### config.mk
export PLATFORM = asap7
export DESIGN_NAME = rpm_meter_multi
export DESIGN_NICKNAME = d
export VERILOG_FILES = /design/src/rtl/rpm_meter_multi.sv
export SDC_FILE = /design/constraint.sdc
export NUM_CORES = 1
export LEC_CHECK = 0
export BUFFER_PORTS_ARGS = -buffer_cell BUFx2_ASAP7_75t_R
export CORE_MARGIN = 3
export CORE_UTILIZATION = 25
export CORNER = WC
export DETAILED_ROUTE_END_ITERATION = 8
export PLACE_DENSITY = 0.52
export SLEW_MARGIN = 10
export SYNTH_ARGS = -nofsm -noshare
export SYNTH_HDL_FRONTEND = slang
export SYNTH_SLANG_ARGS = --single-unit
### constraint.sdc
# times in ps, capacitances in fF
create_clock -name clk -period 430 [get_ports clk]
set_clock_uncertainty 5 [all_clocks]
set_input_delay 64.5 -clock clk [delete_from_list [all_inputs] [get_ports clk]]
set_output_delay 64.5 -clock clk [all_outputs]
set_load 10 [all_outputs]
### src/rtl/rpm_meter_multi.sv
// Multi-channel pulse-rate meter: per-channel synchroniser, edge counter and gated latch.
// Optional `RPM_SCALE_EN multiplies each latched count by SCALE (registered, +1 latency).
module rpm_meter_multi #(
  parameter int unsigned NCH         = 2,
  parameter int unsigned CW          = 16,
  parameter int unsigned GATE_CYCLES = 50000000,
  parameter int unsigned TW          = 26,
  parameter int unsigned SYNC_STAGES = 2,
  parameter int unsigned SCALE       = 60
) (
  input  logic                clk,
  input  logic                reset,
  input  logic [NCH-1:0]      pulse_in,
  input  logic                enable,
  output logic [NCH*CW-1:0]   data_rpm,
  output logic                data_valid,
  output logic [NCH-1:0]      overflow,
  output logic                busy
);

  localparam logic [TW-1:0] TERM    = TW'(GATE_CYCLES - 1);
  localparam logic [CW-1:0] CNT_MAX = '1;
  localparam bit PARAMS_OK = (NCH >= 1) && (NCH <= 8) && (GATE_CYCLES >= 4) &&
                             (SYNC_STAGES >= 2) && (SCALE >= 1) && (CW >= 1) &&
                             ((64'(GATE_CYCLES) - 64'd1) < (64'd1 << TW));

  if (!PARAMS_OK) begin : g_param_check
    $error("rpm_meter_multi: illegal parameter combination");
  end

  typedef enum logic [1:0] {S_IDLE, S_GATE, S_LATCH} state_e;

  state_e                        state_q, state_d;
  logic [TW-1:0]                 timer_q, timer_d;
  logic [SYNC_STAGES-1:0][NCH-1:0] sync_q;
  logic [NCH-1:0]                prev_q;
  logic [NCH-1:0]                rise_c;
  logic [NCH-1:0][CW-1:0]        cnt_q, cnt_d;
  logic [NCH-1:0]                sat_q, sat_d;
  logic [NCH-1:0][CW-1:0]        data_q, data_d;
  logic [NCH-1:0]                ovf_q, ovf_d;
  logic                          valid_q, valid_d;
  logic                          busy_q;

  // Synchroniser chain followed by the previous-value register for edge detection
  always_ff @(posedge clk) begin
    if (!reset) begin
      sync_q <= '0;
      prev_q <= '0;
    end else begin
      sync_q <= {sync_q[SYNC_STAGES-2:0], pulse_in};
      prev_q <= sync_q[SYNC_STAGES-1];
    end
  end

  assign rise_c = sync_q[SYNC_STAGES-1] & ~prev_q;

  // Gate FSM, window timer and saturating per-channel counters
  always_comb begin
    state_d = state_q;
    timer_d = timer_q;
    cnt_d   = cnt_q;
    sat_d   = sat_q;
    unique case (state_q)
      S_IDLE: begin
        timer_d = '0;
        cnt_d   = '0;
        sat_d   = '0;
        if (enable) state_d = S_GATE;
      end
      S_GATE: begin
        if (!enable) begin
          state_d = S_IDLE;
          timer_d = '0;
          cnt_d   = '0;
          sat_d   = '0;
        end else begin
          for (int k = 0; k < NCH; k++) begin
            if (rise_c[k]) begin
              if (cnt_q[k] == CNT_MAX) sat_d[k] = 1'b1;
              else                     cnt_d[k] = cnt_q[k] + CW'(1);
            end
          end
          if (timer_q == TERM) begin
            state_d = S_LATCH;
            timer_d = '0;
          end else begin
            timer_d = timer_q + TW'(1);
          end
        end
      end
      S_LATCH: begin
        // An edge arriving here is the first edge of the next window
        timer_d = '0;
        sat_d   = '0;
        for (int k = 0; k < NCH; k++) cnt_d[k] = CW'(rise_c[k]);
        state_d = enable ? S_GATE : S_IDLE;
      end
      default: state_d = S_IDLE;
    endcase
  end

`ifdef RPM_SCALE_EN
  localparam int unsigned SW = $clog2(SCALE + 1);
  localparam int unsigned PW = CW + SW;

  logic [NCH-1:0][CW-1:0] lat_cnt_q;
  logic [NCH-1:0]         lat_sat_q;
  logic                   lat_vld_q;
  logic [NCH-1:0][PW-1:0] prod_c;

  // Capture the closing window so the multiply has a full cycle of its own
  always_ff @(posedge clk) begin
    if (!reset) begin
      lat_cnt_q <= '0;
      lat_sat_q <= '0;
      lat_vld_q <= 1'b0;
    end else begin
      lat_vld_q <= (state_q == S_LATCH);
      if (state_q == S_LATCH) begin
        lat_cnt_q <= cnt_q;
        lat_sat_q <= sat_q;
      end
    end
  end

  always_comb begin
    prod_c  = '0;
    data_d  = data_q;
    ovf_d   = ovf_q;
    valid_d = 1'b0;
    for (int k = 0; k < NCH; k++) prod_c[k] = PW'(lat_cnt_q[k]) * PW'(SCALE);
    if (lat_vld_q) begin
      valid_d = 1'b1;
      for (int k = 0; k < NCH; k++) begin
        if (prod_c[k] > PW'(CNT_MAX)) begin
          data_d[k] = CNT_MAX;
          ovf_d[k]  = 1'b1;
        end else begin
          data_d[k] = prod_c[k][CW-1:0];
          ovf_d[k]  = lat_sat_q[k];
        end
      end
    end
  end
`else
  always_comb begin
    data_d  = data_q;
    ovf_d   = ovf_q;
    valid_d = 1'b0;
    if (state_q == S_LATCH) begin
      data_d  = cnt_q;
      ovf_d   = sat_q;
      valid_d = 1'b1;
    end
  end
`endif

  always_ff @(posedge clk) begin
    if (!reset) begin
      state_q <= S_IDLE;
      timer_q <= '0;
      cnt_q   <= '0;
      sat_q   <= '0;
      data_q  <= '0;
      ovf_q   <= '0;
      valid_q <= 1'b0;
      busy_q  <= 1'b0;
    end else begin
      state_q <= state_d;
      timer_q <= timer_d;
      cnt_q   <= cnt_d;
      sat_q   <= sat_d;
      data_q  <= data_d;
      ovf_q   <= ovf_d;
      valid_q <= valid_d;
      busy_q  <= (state_d != S_IDLE);
    end
  end

  assign data_rpm   = data_q;
  assign overflow   = ovf_q;
  assign data_valid = valid_q;
  assign busy       = busy_q;

endmodule
Yosys cells after proc, flatten, opt, wreduce, memory -nomap -nowiden:

Cells that the tools add are included.

* add/sub/neg operators: 3
* equal/unequal tests: 11
* muxes and demuxes: 21
* bitwise gates (word level): 2
* reductions and logical operators: 9

Operators by type and width (number)
* 32-bit case mux with 3 select lines: 1
* 16-bit two-way mux: 4
* 26-bit two-way mux: 2
* 26-bit case mux with 2 select lines: 1
* 16-bit by 1-bit adder with 16-bit output, second input constant: 2
* 16-bit == test, second input constant: 2
* 32-bit two-way mux: 1
* 26-bit by 1-bit adder with 26-bit output, second input constant: 1
* 26-bit == test, second input constant: 1
* 3-bit inequality test, second input constant: 6
* 3-bit AND reduction: 4
* 2-bit two-way mux: 4
* 1-bit two-way mux: 6
* 2-bit case mux with 3 select lines: 1
* 2-bit case mux with 2 select lines: 1
* 2-bit nonzero test: 2
* 3-bit nonzero test: 1
* 2-bit AND: 1
* 2-bit by 1-bit == test with 1-bit output, second input constant: 1
* 2-bit == test, second input constant: 1
* 2-bit logical NOT: 1
* 2-bit inverter: 1
* 2-bit OR reduction: 1

* register bits: 104
* input port bits: 5
* logic and storage cells: 60

Longest topological paths before layout:

Gate-level depths: netlist (run 1).

* word-level depth: 5
* mapped depth: 9

Worst setup path after synthesis (run 1):

No wires, ideal clock.

* path kind: register to register
* start point: register timer_q[0]
* end point: register timer_q[19]
* arrival: 451.3 ps
* setup slack: -53.9 ps
* cell stages (with the launch flop): 9
* path buffers: 3
* clock period less this slack: 483.9 ps
* cells stage by stage: DFFHQNx1 -> OR4x1 -> BUFx3 -> OR4x1 -> BUFx3 -> OR4x1 -> NAND2x1 -> AO32x1 -> BUFx2

* longest elaborated chain between the ends: 4
* elaborated cells between the ends (all ways): 5
* those cells by class: add/sub: 1; eq/ne: 1; mux: 3

Ends and longest elaborated chain
* start: declaration: RTL line 34 `logic [TW-1:0] timer_q, timer_d;`
* start signal: assignment: RTL line 171 `timer_q <= timer_d;`
* 26-bit by 1-bit adder with 26-bit output or 26-bit == test (tied branches): RTL line 88, 84
* 26-bit two-way mux (*): RTL line 84 `if (timer_q == TERM) begin`
* 26-bit two-way mux (*): RTL line 72 `if (!enable) begin`
* 26-bit case mux with 2 select lines (*): RTL line 64 `unique case (state_q)`

Every way passes the cells marked *; elsewhere a longest branch is shown, timed or not.
A chain may end at the register's enable or synchronous reset.

Final worst setup path (run 1):

* start point: register timer_q[23]
* end point: register timer_q[11]

* longest elaborated chain between the ends: 4

Ends and longest elaborated chain (RTL line)
* 26-bit == test: 84
* 26-bit two-way mux: 84
* 26-bit two-way mux: 72
* 26-bit case mux with 2 select lines: 64

No other way between the ends.

==> impl.org, run 1 <==
** Status
- Run status :: finished with violations
- Violations in the final reports :: setup timing

** Logic synthesis
- Yosys warnings :: 1
- After synthesis, the netlist uses 31 different library cells.
- For this run, the register share of the synthesized area comes to 0.3904.
- Net Count, Synth :: 646
- After synthesis, the share of flip-flops with an asynchronous set or reset is 0.
- The cell area that synthesis handed to floorplanning was 77.68 um^2.
- Number of synthesized register bits :: 104
- For this run, the leading register cell type out of synthesis is DFFHQNx1_ASAP7_75t_R.
- Cell count after synthesis :: approximately 640
- The average instance in the mapped netlist occupies approximately 0.12 um^2.

** Clock tree
- Clock tree from TritonCTS :: built
- Buffers inserted during clock tree synthesis total 9.
- Worst-skew pair later-pin latency :: around 100 ps
- Number of sinks driven by the clock tree :: about 100
- In this run the clock root is driven by a BUFx4_ASAP7_75t_R.
- Total number of H-tree levels :: 3
- Largest buffer count on any clock path :: 2
- Clock-pin slew reported for the worst setup and hold paths after clock tree synthesis :: a little over 50 ps

** STA
- In this run the tightest slew margin relative to its limit is 0.6293.
- In the finished design, the share of the clock period the worst path needs comes to 1.030.
- RSZ-0062 raised after global routing :: yes
- The number of max-slew violations in the final report came to 0.
- Hold timing on the final database bottoms out at a slack of ~10 ps.
- Final setup viols :: 7
- The final-report hold violation count came to 0.
- Clock period minus final worst setup slack :: about 440 ps
- Worst slew pin tran :: 118.6 ps
- Once routing completed, OpenROAD measured the worst setup slack at -13.08 ps.
- Max frequency :: 2257 MHz

** Floorplanning
- The die covers about 560 um^2.
- During I/O placement, the number of pins put on the boundary was 41.
- Initial Utilization :: 0.2562
- DIE WIDTH :: between 20 and 25 um
- The total area inside the core boundary comes to 303.3 um^2.
- Placement row count :: 64
- From bottom edge to top edge, the die measures 23.63 um.

** Critical path
- The worst setup path is captured at a flip-flop.
- The worst setup path is launched from a flip-flop.
- Type of the setup path with the least slack :: reg2reg
- Maximum net fanout on the critical path :: 17
- Worst endpoint data arrival time :: around 540 ps
- The worst register-to-register path has a depth of 6.
- For the worst setup path, the data required time is 527 ps.

** Worst hold path
- Counting instances, the worst hold path has a depth of 3.
- Worst Hold Class :: in2reg

** Detailed routing
- Number of nets with antenna violations after routing :: 0
- Routed Wire Length :: 1702 um
- Count of TritonRoute iterations in the first routing pass :: 4
- In the routed design, unresolved DRC markers number 0.
- Dividing the detail-routed via count by the number of cells gives just under 7.
- For this block, the initial DRC count from the detailed router was approximately 140.
- Wirelength per Cell :: 2.002 um
- The routed layout has ~6,000 vias.

** Layout
- The final layout contains 722 nets.
- 0 antenna diodes ended up in the layout.
- The layout has 1,410 filler cells.
- Of the cells placed in the final design, the portion with a size suffix greater than 1 is 0.3726.
- Once layout is done, the placed cells without fillers occupy around 90 um^2.
- Compared with the post-synthesis result, the final layout area differs by 15.52%.

** Power and ir drop
- P per Cell Area :: approximately 4200 nW/um^2
- Worst IR drop on VDD :: ~1.5 mV
- The analysis attributes to cell leakage a power of 1193 nW.

** Placed design
- Weighted congestion reported at the end of routability-driven placement :: 0.5365
- Setup WS pre-CTS :: -12.44 ps
- The placed instances occupy a cell area of 85.64 um^2.
- After legalization and detailed placement, the total HPWL measured between 1000 and 1500 um.
- Port Buffers :: 40

** GRT
- The number of global-route vias before repair came to 5,210.
- Maximum number of pins on one net before global-route repair :: 47
- Leftover overflow at the end of global routing :: 0
- Gr usage total :: 0.03659
- The first global-routing pass estimated between 2000 and 3000 um of wire.

** Job
- Max-cap check violation count :: 0
[registers in the layout, indices dropped and copies added (netlist names)]
signal,count
prev_q,2
sat_q,2
data_rpm,32
timer_q,26
cnt_q,32
overflow,2
state_q,2
busy,1
data_valid,1
sync_q,4
[cells in the final DEF, fill, tap and decap left out, types with 19 or more instances in the layout]
master                  n
OR4x1_ASAP7_75t_R      26
AND3x1_ASAP7_75t_R     23
OR3x1_ASAP7_75t_R      57
INVx1_ASAP7_75t_R      99
AO32x1_ASAP7_75t_R     19
NOR2x1_ASAP7_75t_R     24
DFFHQNx1_ASAP7_75t_R  104
OA211x2_ASAP7_75t_R    44
BUFx2_ASAP7_75t_R     134
[synth_stat cells (14+ instances only)]
| cell type | number | area [um^2] |
|---|---|---|
| AND2x2_ASAP7_75t_R | 20 | 1.750 |
| AND3x1_ASAP7_75t_R | 26 | 2.274 |
| AO21x1_ASAP7_75t_R | 18 | 1.575 |
| AO221x1_ASAP7_75t_R | 14 | 2.041 |
| AO32x1_ASAP7_75t_R | 19 | 2.216 |
| BUFx2_ASAP7_75t_R | 73 | 5.322 |
| DFFHQNx1_ASAP7_75t_R | 104 | 30.33 |
| INVx1_ASAP7_75t_R | 99 | 4.330 |
| NAND2x1_ASAP7_75t_R | 19 | 1.662 |
| NOR2x1_ASAP7_75t_R | 24 | 2.100 |
| OA211x2_ASAP7_75t_R | 44 | 5.132 |
| OR2x2_ASAP7_75t_R | 15 | 1.312 |
| OR3x1_ASAP7_75t_R | 58 | 5.074 |
| OR4x1_ASAP7_75t_R | 27 | 2.756 |
[area by class of cell]
class	count	area [um^2]	share of cell area
multi-input cells	356	37.38	0.4166
flip-flops and latches	104	30.33	0.3379
repair buffers	147	11.37	0.1267
inverters	99	4.330	0.04825
well taps	128	3.732	0.04159
clock inverters	7	1.677	0.01868
clock buffers	9	0.9185	0.01024
[cell families after synthesis]
group | share of synthesized area
AND/OR/NAND/NOR | 0.2660
buffers and inverters | 0.1344
AO/OA/AOI/OAI | 0.2093
flip-flops | 0.3904
[routing by layer]
| layer | vias to the layer above | global-route usage | routed length, um |
|---|---|---|---|
| M6 | 0 | 0 | 0 |
| M7 | - | 0 | 0 |
| M1 | 2377 | - | - |
| M2 | 3172 | 0.08832 | 760 |
| M5 | 0 | 0.006525 | 28 |
| M3 | 272 | 0.07015 | 794 |
| M4 | 34 | 0.01181 | 119 |
[where the power goes]
| part | switching [mW] | internal [mW] |
|---|---|---|
| clock | 0.0896 | 0.0414 |
| combinational | 0.0135 | 0.00841 |
| sequential | 0.000642 | 0.225 |
| total | 0.104 | 0.275 |
[critical path, stage by stage (launching register included)]
cell and delay [ps]:
DFFHQNx1_ASAP7_75t_R 90, OR4x1_ASAP7_75t_R 67, OR5x1_ASAP7_75t_R 73, OR4x1_ASAP7_75t_R 69
BUFx6f_ASAP7_75t_R 44, AO32x1_ASAP7_75t_R 53, AO22x2_ASAP7_75t_R 42
[final timing paths]
path | startpoint | end | slack (ps)
max reg2reg | timer_q[23] | timer_q[11] | -13
min | pulse_in[1] | sync_q[1] | 10
min reg2reg | sync_q[1] | sync_q[3] | 63
max | timer_q[23] | timer_q[11] | -13
[per-stage QoR]
step	TNS [ps]	util	power [mW]	std cells
final	-40.44	0.2959	0.3799	850
after global routing	-190.9	0.2959	0.3908	850
after CTS	-53.50	0.2919	0.3825	838
after detailed placement	-42.34	0.2824	0.2581	818
after global placement	-38.57	0.2824	0.2581	818
after floorplan	-498.6	-	0.2537	641
[timing repair]
action	in CTS	in global routing
hold buffers	2	1
gates resized for setup	0	7
setup endpoints to repair	14	32
setup buffers	2	11
pin swaps	4	16
endpoints found under the hold margin	2	1
(Power assumes the default switching activity.)
==> run 2: changes to the inputs <==
--- a/config.mk
+++ b/config.mk
@@ -9,8 +9,10 @@
 export CORE_MARGIN = 3
 export CORE_UTILIZATION = 25
 export CORNER = WC
+export CTS_CLUSTER_DIAMETER = 10
 export DETAILED_ROUTE_END_ITERATION = 8
 export PLACE_DENSITY = 0.52
+export SETUP_SLACK_MARGIN = 10.0
 export SLEW_MARGIN = 10
 export SYNTH_ARGS = -nofsm -noshare
 export SYNTH_HDL_FRONTEND = slang
==> run 2 against run 1 <==
  * The run still ends with setup timing unresolved
  * Power up 4.5%
  * Count of clock-buffer cells in the layout up 2
  * Highest routed layer unchanged
  * Largest power group unchanged
  * Register-to-register slack worse by 5 ps
  * Critical path type unchanged
==> impl.org, run 2 (synthesized netlist as in run 1, its figures left out) <==
** Status
- Run status: finished with violations (unchanged).
- Violations in the final reports :: setup timing (unchanged)

** Clock tree
- Number of sinks driven by the clock tree :: 104 (unchanged)
- Clock tree from TritonCTS :: built (unchanged)
- Largest buffer count on any clock path :: 2 (unchanged)
- Worst-skew pair later-pin latency :: 104 ps (about the same)
- Number of buffers added by the clock tree synthesis step :: 9 (unchanged)
- Clock-pin slew reported for the worst setup and hold paths after clock tree synthesis :: 46 ps (was 51 ps)
- The depth of the CTS H-tree is 3 (unchanged).
- The root cell of the clock tree is BUFx4_ASAP7_75t_R (unchanged).

** Detailed routing
- Number of DRC markers in iteration 0 :: 126 (was 136)
- The M3 routed wirelength came to 775 um (was 794 um).
- The routed length on M2 was 782 um (was 760 um).
- M4 WL post-DR :: 105 um (was 119 um)
- Number of nets with antenna violations after routing :: 0 (unchanged)
- The average wire per cell in the routed design is 2.002 um (about the same).
- Routed Wire Length :: 1696 um (was 1702 um)
- Per-cell via count in the routed design :: 6.737 (was 6.888)
- The DRC violation count after routing was 0 (unchanged).
- The vias after detailed routing is 5,706 (was 5,855).
- Count of TritonRoute iterations in the first routing pass :: 6 (was 4)

** Floorplanning
- The die boundary width came to 23.63 um (unchanged).
- The area inside the core boundary is 303.3 um^2 (unchanged).
- Placement row count :: 64 (unchanged)
- Top-level port count :: 41 (unchanged)
- The die footprint was 558.2 um^2 (unchanged).
- Initial Utilization :: 0.2562 (unchanged)
- The floorplan die height is 23.63 um (unchanged).

** GRT
- The wire length of the first global-routing pass came to 2639 um (was 2681 um).
- The total global-route track usage is 0.03617 (was 0.03659).
- Leftover overflow at the end of global routing :: 0 (unchanged)
- Vias in the first global route :: 5,152 (was 5,210)
- Maximum number of pins on one net before global-route repair :: 68 (was 47)

** Power and ir drop
- The reported leakage power was 1213 nW (was 1193 nW).
- P per Cell Area :: 4400 nW/um^2 (was 4233 nW/um^2)
- The overall power of the completed layout came to 397.2 uW (was 379.9 uW).
- Worst IR drop on VDD :: 1.660 mV (was 1.517 mV)

** Worst hold path
- The startpoint of the worst hold path was pulse_in[1] (unchanged).
- Worst Hold Class :: in2reg (unchanged)

** STA
- RSZ-0062 raised after global routing :: yes (unchanged)
- Headroom to the max-slew limit :: 0.5251 (was 0.6293)
- The final-report hold violation count is 0 (unchanged).
- The post-route worst setup slack is -17.76 ps (was -13.08 ps).
- Max frequency :: 2233 MHz (was 2257 MHz)
- The number of max-slew violations in the final report came to 0 (unchanged).
- The number of failing setup endpoints in the final timing report came to 14 (was 7).
- The slew at the pin with the worst max-slew slack is 152.0 ps (was 118.6 ps).
- The period utilization was 1.041 (was 1.030).
- The time the final worst path needs with I/O delays and setup is 447.8 ps (was 443.1 ps).

** Placed design
- Cell total after placement :: 816 (was 818)
- Detailed Place HPWL :: 1240 um (was 1271 um)
- Weighted congestion reported at the end of routability-driven placement :: 0.5501 (was 0.5365)
- Port Buffers :: 40 (unchanged)

** Critical path
- Maximum net fanout on the critical path :: 5 (was 17)
- Source of the worst register-to-register timing path :: timer_q[20] (was timer_q[23])
- The element type at the critical path end is a flip-flop (unchanged).
- Type of the setup path with the least slack :: reg2reg (unchanged)
- The required time of the critical path is 525 ps (was 527 ps).
- Nature of the critical path startpoint :: flip-flop (unchanged)
- The arrival time reported for the critical path endpoint was 543 ps (was 540 ps).
- Worst setup path startpoint :: timer_q[20] (was timer_q[23])

** Layout
- Most common cell after layout, fill and taps aside :: BUFx2_ASAP7_75t_R (unchanged)
- The number of fill cells is 1,361 (was 1,410).
- The number of non-filler instances in the completed layout was 847 (was 850).
- Fraction of layout instances using a drive strength above 1 :: 0.3700 (was 0.3726)
- Most frequent cells in the layout :: BUFx2_ASAP7_75t_R, DFFHQNx1_ASAP7_75t_R, INVx1_ASAP7_75t_R (unchanged)
- Final layout net count :: 719 (was 722)
- Antenna diodes :: 0 (unchanged)
- The synthesis-to-layout area growth came to 16.22% (was 15.52%).

** Job
- The total of max-cap violations was 0 (unchanged).
-- run 2: through the flow --
step	setup WS, ps	instance area [um^2]	hold WS [ps]	setup TNS (ps)	utilization
after global routing	-23.22	90.28	1.813	-211.5	0.2977
after CTS	-12.16	89.58	1.857	-57.39	0.2954
after detailed placement	-12.41	85.69	77.74	-38.78	0.2825
after floorplan	-49.64	78.18	66.56	-495.2	-
final	-17.76	90.28	9.317	-111.5	0.2977
after global placement	-6.989	85.69	76.56	-13.04	0.2825
-- run 2: worst paths after layout --
check	endpoint	slack (ps)	depth (start not counted)
setup / recovery	timer_q[24]	-18	6
hold / removal	sync_q[1]	9	3
setup reg to reg	timer_q[24]	-18	6
hold reg to reg	cnt_q[14]	77	1
-- run 2: area by class of cell --
type | count | area [um^2] | share of cell area
Clock buffer | 11 | 1.560 | 0.01728
Inverter | 99 | 4.330 | 0.04797
Tap cell | 128 | 3.732 | 0.04134
Sequential cell | 104 | 30.33 | 0.3359
Clock inverter | 5 | 1.385 | 0.01534
Multi-Input combinational cell | 356 | 37.49 | 0.4152
Timing Repair Buffer | 144 | 11.46 | 0.1269
-- run 2: worst max-delay path: stages, from the launching register on --
cell and delay, ps:
DFFHQNx1_ASAP7_75t_R 90, OR4x1_ASAP7_75t_R 68, OR5x1_ASAP7_75t_R 64, OR4x1_ASAP7_75t_R 81, BUFx6f_ASAP7_75t_R 42, AO32x1_ASAP7_75t_R 50
AO32x1_ASAP7_75t_R 48
-- run 2: report_power, final --
part           internal, mW  leakage, nW  switching [mW]
logic               0.00867          911          0.0134
clock network        0.0632         39.0          0.0848
registers             0.225          263        0.000777
-- run 2: what timing repair did --
action	4_1_cts	5_1_grt
resized for setup	5	5
hold buffers	2	1
pin swaps	12	11
hold endpoints to repair	2	1
gates cloned	2	0
setup buffers	5	5
setup endpoints to repair	33	41
-- run 2: per-layer routing --
| layer | up-vias | GRT usage | share of wire |
|---|---|---|---|
| M1 | 2371 | - | - |
| M2 | 3079 | 0.08827 | 0.46 |
| M3 | 223 | 0.06804 | 0.46 |
| M4 | 33 | 0.01112 | 0.062 |
| M5 | 0 | 0.007660 | 0.019 |
| M6 | 0 | 0 | 0 |
| M7 | - | 0 | 0 |
==> run 3: changes to the inputs <==
--- a/config.mk
+++ b/config.mk
@@ -11,7 +11,8 @@
 export CORNER = WC
 export CTS_CLUSTER_DIAMETER = 10
 export DETAILED_ROUTE_END_ITERATION = 8
-export PLACE_DENSITY = 0.52
+export PLACE_DENSITY = 0.51
+export REMOVE_ABC_BUFFERS = 1
 export SETUP_SLACK_MARGIN = 10.0
 export SLEW_MARGIN = 10
 export SYNTH_ARGS = -nofsm -noshare
==> constraint.sdc (replaced) <==
# times in ps, capacitances in fF
create_clock -name clk -period 443 [get_ports clk]
set_clock_uncertainty 5 [all_clocks]
set_input_delay 66.45 -clock clk [delete_from_list [all_inputs] [get_ports clk]]
set_output_delay 66.45 -clock clk [all_outputs]
set_load 10 [all_outputs]
==> run 3 against run 2 <==
  * The flow still finishes with violations (setup timing)
  * Non-clock buffer count decreased by 4
  * Fmax increased by 0.22%
  * Global-route usage increased by 0.10 points
  * Critical path depth unchanged
  * Core utilization decreased by 0.56 points
  * Cell count decreased by 0.47%
  * Via count increased by 0.67%
  * Hold slack improved by 3.7 ps
  * Die area unchanged
  * Cell area decreased by 1.9%
  * Flip-flop and latch count unchanged
  * Largest power group unchanged
==> impl.org, run 3 (synthesized netlist as in run 1, its figures left out) <==
** Status
- Run status :: finished with violations (unchanged)
- Violations in the final reports :: setup timing (unchanged)

** Clock tree
- Number of sinks driven by the clock tree :: 104 (unchanged)
- Total number of H-tree levels :: 3 (unchanged)
- Largest buffer count on any clock path :: 2 (unchanged)
- Worst-skew pair later-pin latency :: 104 ps (about the same)
- The TritonCTS clock tree is built (unchanged).
- The register clock-pin slew on the reported worst setup and hold paths is 50 ps (was 46 ps).
- The total clock buffers created by CTS was 9 (unchanged).
- Root buffer cell :: BUFx4_ASAP7_75t_R (unchanged)

** Floorplanning
- Placement row count :: 64 (unchanged)
- The area inside the core boundary came to 303.3 um^2 (unchanged).
- The number of top-level pins was 41 (unchanged).
- Vertical extent of the die :: 23.63 um (unchanged)
- The starting density of the core is 0.2562 (unchanged).
- Die Outline Area :: 558.2 um^2 (unchanged)
- DIE WIDTH :: 23.63 um (unchanged)

** Layout
- Antenna diodes :: 0 (unchanged)
- Most frequent cells in the layout: BUFx2_ASAP7_75t_R, DFFHQNx1_ASAP7_75t_R, INVx1_ASAP7_75t_R (unchanged).
- The share of final-layout standard cells stronger than drive strength 1 was 0.3622 (was 0.3700).
- The final core area utilization came to 0.2921 (was 0.2977).
- Most common cell after layout, fill and taps aside :: BUFx2_ASAP7_75t_R (unchanged)
- Final layout net count :: 715 (was 719)
- The synthesis-to-layout area growth is 14.04% (was 16.22%).
- Finished Cell Area :: 88.59 um^2 (was 90.28 um^2)

** STA
- Headroom to the max-slew limit :: 0.6118 (was 0.5251)
- Number of pins exceeding their max-slew limit in the final report :: 0 (unchanged)
- Period utilisation layout :: 1.009 (was 1.041)
- The final-report hold violation count is 0 (unchanged).
- Worst setup margin :: -3.796 ps (was -17.76 ps)
- The slew at the pin with the worst max-slew slack is 124.2 ps (was 152.0 ps).
- The tightest hold margin came to 13.02 ps (was 9.317 ps).
- RSZ-0062 raised after global routing :: yes (unchanged)
- The top achievable clock speed was 2238 MHz (was 2233 MHz).
- Final setup viols :: 2 (was 14)
- Clock period minus final worst setup slack :: 446.8 ps (was 447.8 ps)

** Power and ir drop
- The reported leakage power was 1171 nW (was 1213 nW).
- The cell-internal power was 265.9 uW (was 297.0 uW).
- Worst IR drop on VDD :: 1.207 mV (was 1.660 mV)
- Total net switching power :: 97.62 uW (was 99.01 uW)
- Switching part of the total power :: 0.2677 (was 0.2493)
- P per Cell Area :: 4116 nW/um^2 (was 4400 nW/um^2)
- The part of the power in the clock network is 0.339 (was 0.373).
- Sequential fraction of design power :: 0.601 (was 0.569)
- The relative contribution of combinational cells to total power came to 0.059 (was 0.058).
- Power after layout :: 364.7 uW (was 397.2 uW)

** Critical path
- Type of destination of the critical path :: flip-flop (unchanged)
- The arrival time reported for the critical path endpoint came to 540 ps (was 543 ps).
- The critical path start-end classification was reg2reg (unchanged).
- Nature of the critical path startpoint :: flip-flop (unchanged)
- Register-to-register setup slack :: -4 ps (was -18 ps)
- The largest fanout on the critical path is 14 (was 5).
- The required time of the critical path is 536 ps (was 525 ps).

** Detailed routing
- The total wire length is 1734 um (was 1696 um).
- Number of nets with antenna violations after routing :: 0 (unchanged)
- The via count normalized by instance count is 6.814 (was 6.737).
- The count of TritonRoute iterations in the first routing pass was 4 (was 6).
- The initial DRC count came to 159 (was 126).
- The DRC violation count after routing was 0 (unchanged).
- DR vias :: 5,744 (was 5,706)
- The average wire per cell in the routed design is 2.057 um (was 2.002 um).

** GRT
- The number of global-route vias before repair is 5,126 (was 5,152).
- Leftover overflow at the end of global routing :: 0 (unchanged)
- The largest net degree at the start of global routing came to 47 (was 68).
- Gr usage total :: 0.03716 (was 0.03617)
- Global-route wire length before repair :: 2688 um (was 2639 um)

** Placed design
- The count of input and output buffers came to 40 (unchanged).
- The post-place setup slack was -1.822 ps (was -12.41 ps).
- The detailed-placement wirelength estimate is 1281 um (was 1240 um).
- Cell area reported after detailed placement :: 84.84 um^2 (was 85.69 um^2)
- Weighted congestion reported at the end of routability-driven placement :: 0.5308 (was 0.5501)

** Worst hold path
- Worst Hold Class :: in2reg (unchanged)

** Job
- Max-cap check violation count :: 0 (unchanged)
## run 3: changes by cell type in the layout (fill, tap and decap cells not counted), moves of 2 or more
cell	previous run	this run
AND2x2_ASAP7_75t_R	18	20
AND2x4_ASAP7_75t_R	2	0
AND3x1_ASAP7_75t_R	23	25
BUFx6f_ASAP7_75t_R	11	7
INVx5_ASAP7_75t_R	0	2
## run 3: power groups by stage
| stage | clock [mW] | sequential [mW] | combinational [mW] |
|---|---|---|---|
| 2_1_floorplan | 0 | 0.230 | 0.0122 |
| 3_3_place_gp | 0 | 0.229 | 0.0212 |
| 3_5_place_dp | 0 | 0.229 | 0.0212 |
| 4_1_cts | 0.127 | 0.219 | 0.0216 |
| 5_1_grt | 0.134 | 0.220 | 0.0228 |
| 6_report | 0.124 | 0.219 | 0.0215 |
## run 3: final timing paths
| kind | start | endpoint | cells after the start |
|---|---|---|---|
| setup / recovery | timer_q[23] | timer_q[11] | 6 |
| hold / removal | pulse_in[0] | sync_q[0] | 3 |
| hold reg to reg | sync_q[0] | sync_q[2] | 1 |
| setup reg to reg | timer_q[23] | timer_q[11] | 6 |
## run 3: repair_timing
| item | CTS | global route |
|---|---|---|
| pin swaps | 8 | 9 |
| hold buffers | 2 | 0 |
| setup buffers | 5 | 8 |
| hold endpoints to repair | 2 | 0 |
| gates resized for setup | 3 | 8 |
| setup endpoints to repair | 23 | 27 |
## run 3: layer usage
| layer | up-vias | wire [um] | track usage |
|---|---|---|---|
| M7 | - | 0 | 0 |
| M6 | 0 | 0 | 0 |
| M5 | 0 | 47 | 0.01021 |
| M4 | 35 | 102 | 0.01181 |
| M3 | 203 | 820 | 0.07178 |
| M2 | 3142 | 764 | 0.08614 |
| M1 | 2364 | - | - |
## run 3: per-stage QoR
stage / instances / setup TNS (ps)
floorplan: 559 / -11891
global placement: 812 / 0
global route: 843 / -43.15
finish: 843 / -4.067
CTS: 835 / 0
detailed placement: 812 / -3.125
## run 3: area by class of cell
| cell class | instances | area [um^2] |
|---|---|---|
| inverters | 99 | 4.330 |
| multi-input cells | 356 | 37.02 |
| flip-flops and latches | 104 | 30.33 |
| repair buffers | 140 | 10.88 |
| clock inverters | 6 | 1.312 |
| clock buffers | 10 | 0.9914 |
| well taps | 128 | 3.732 |
| fillers | 1380 | 214.7 |
## run 3: worst max-delay path, stage by stage (launching register included)
cell	delay (ps)
DFFHQNx1_ASAP7_75t_R	89
OR4x1_ASAP7_75t_R	67
OR5x1_ASAP7_75t_R	73
OR4x1_ASAP7_75t_R	74
BUFx6f_ASAP7_75t_R	44
AO32x1_ASAP7_75t_R	50
AO22x2_ASAP7_75t_R	41
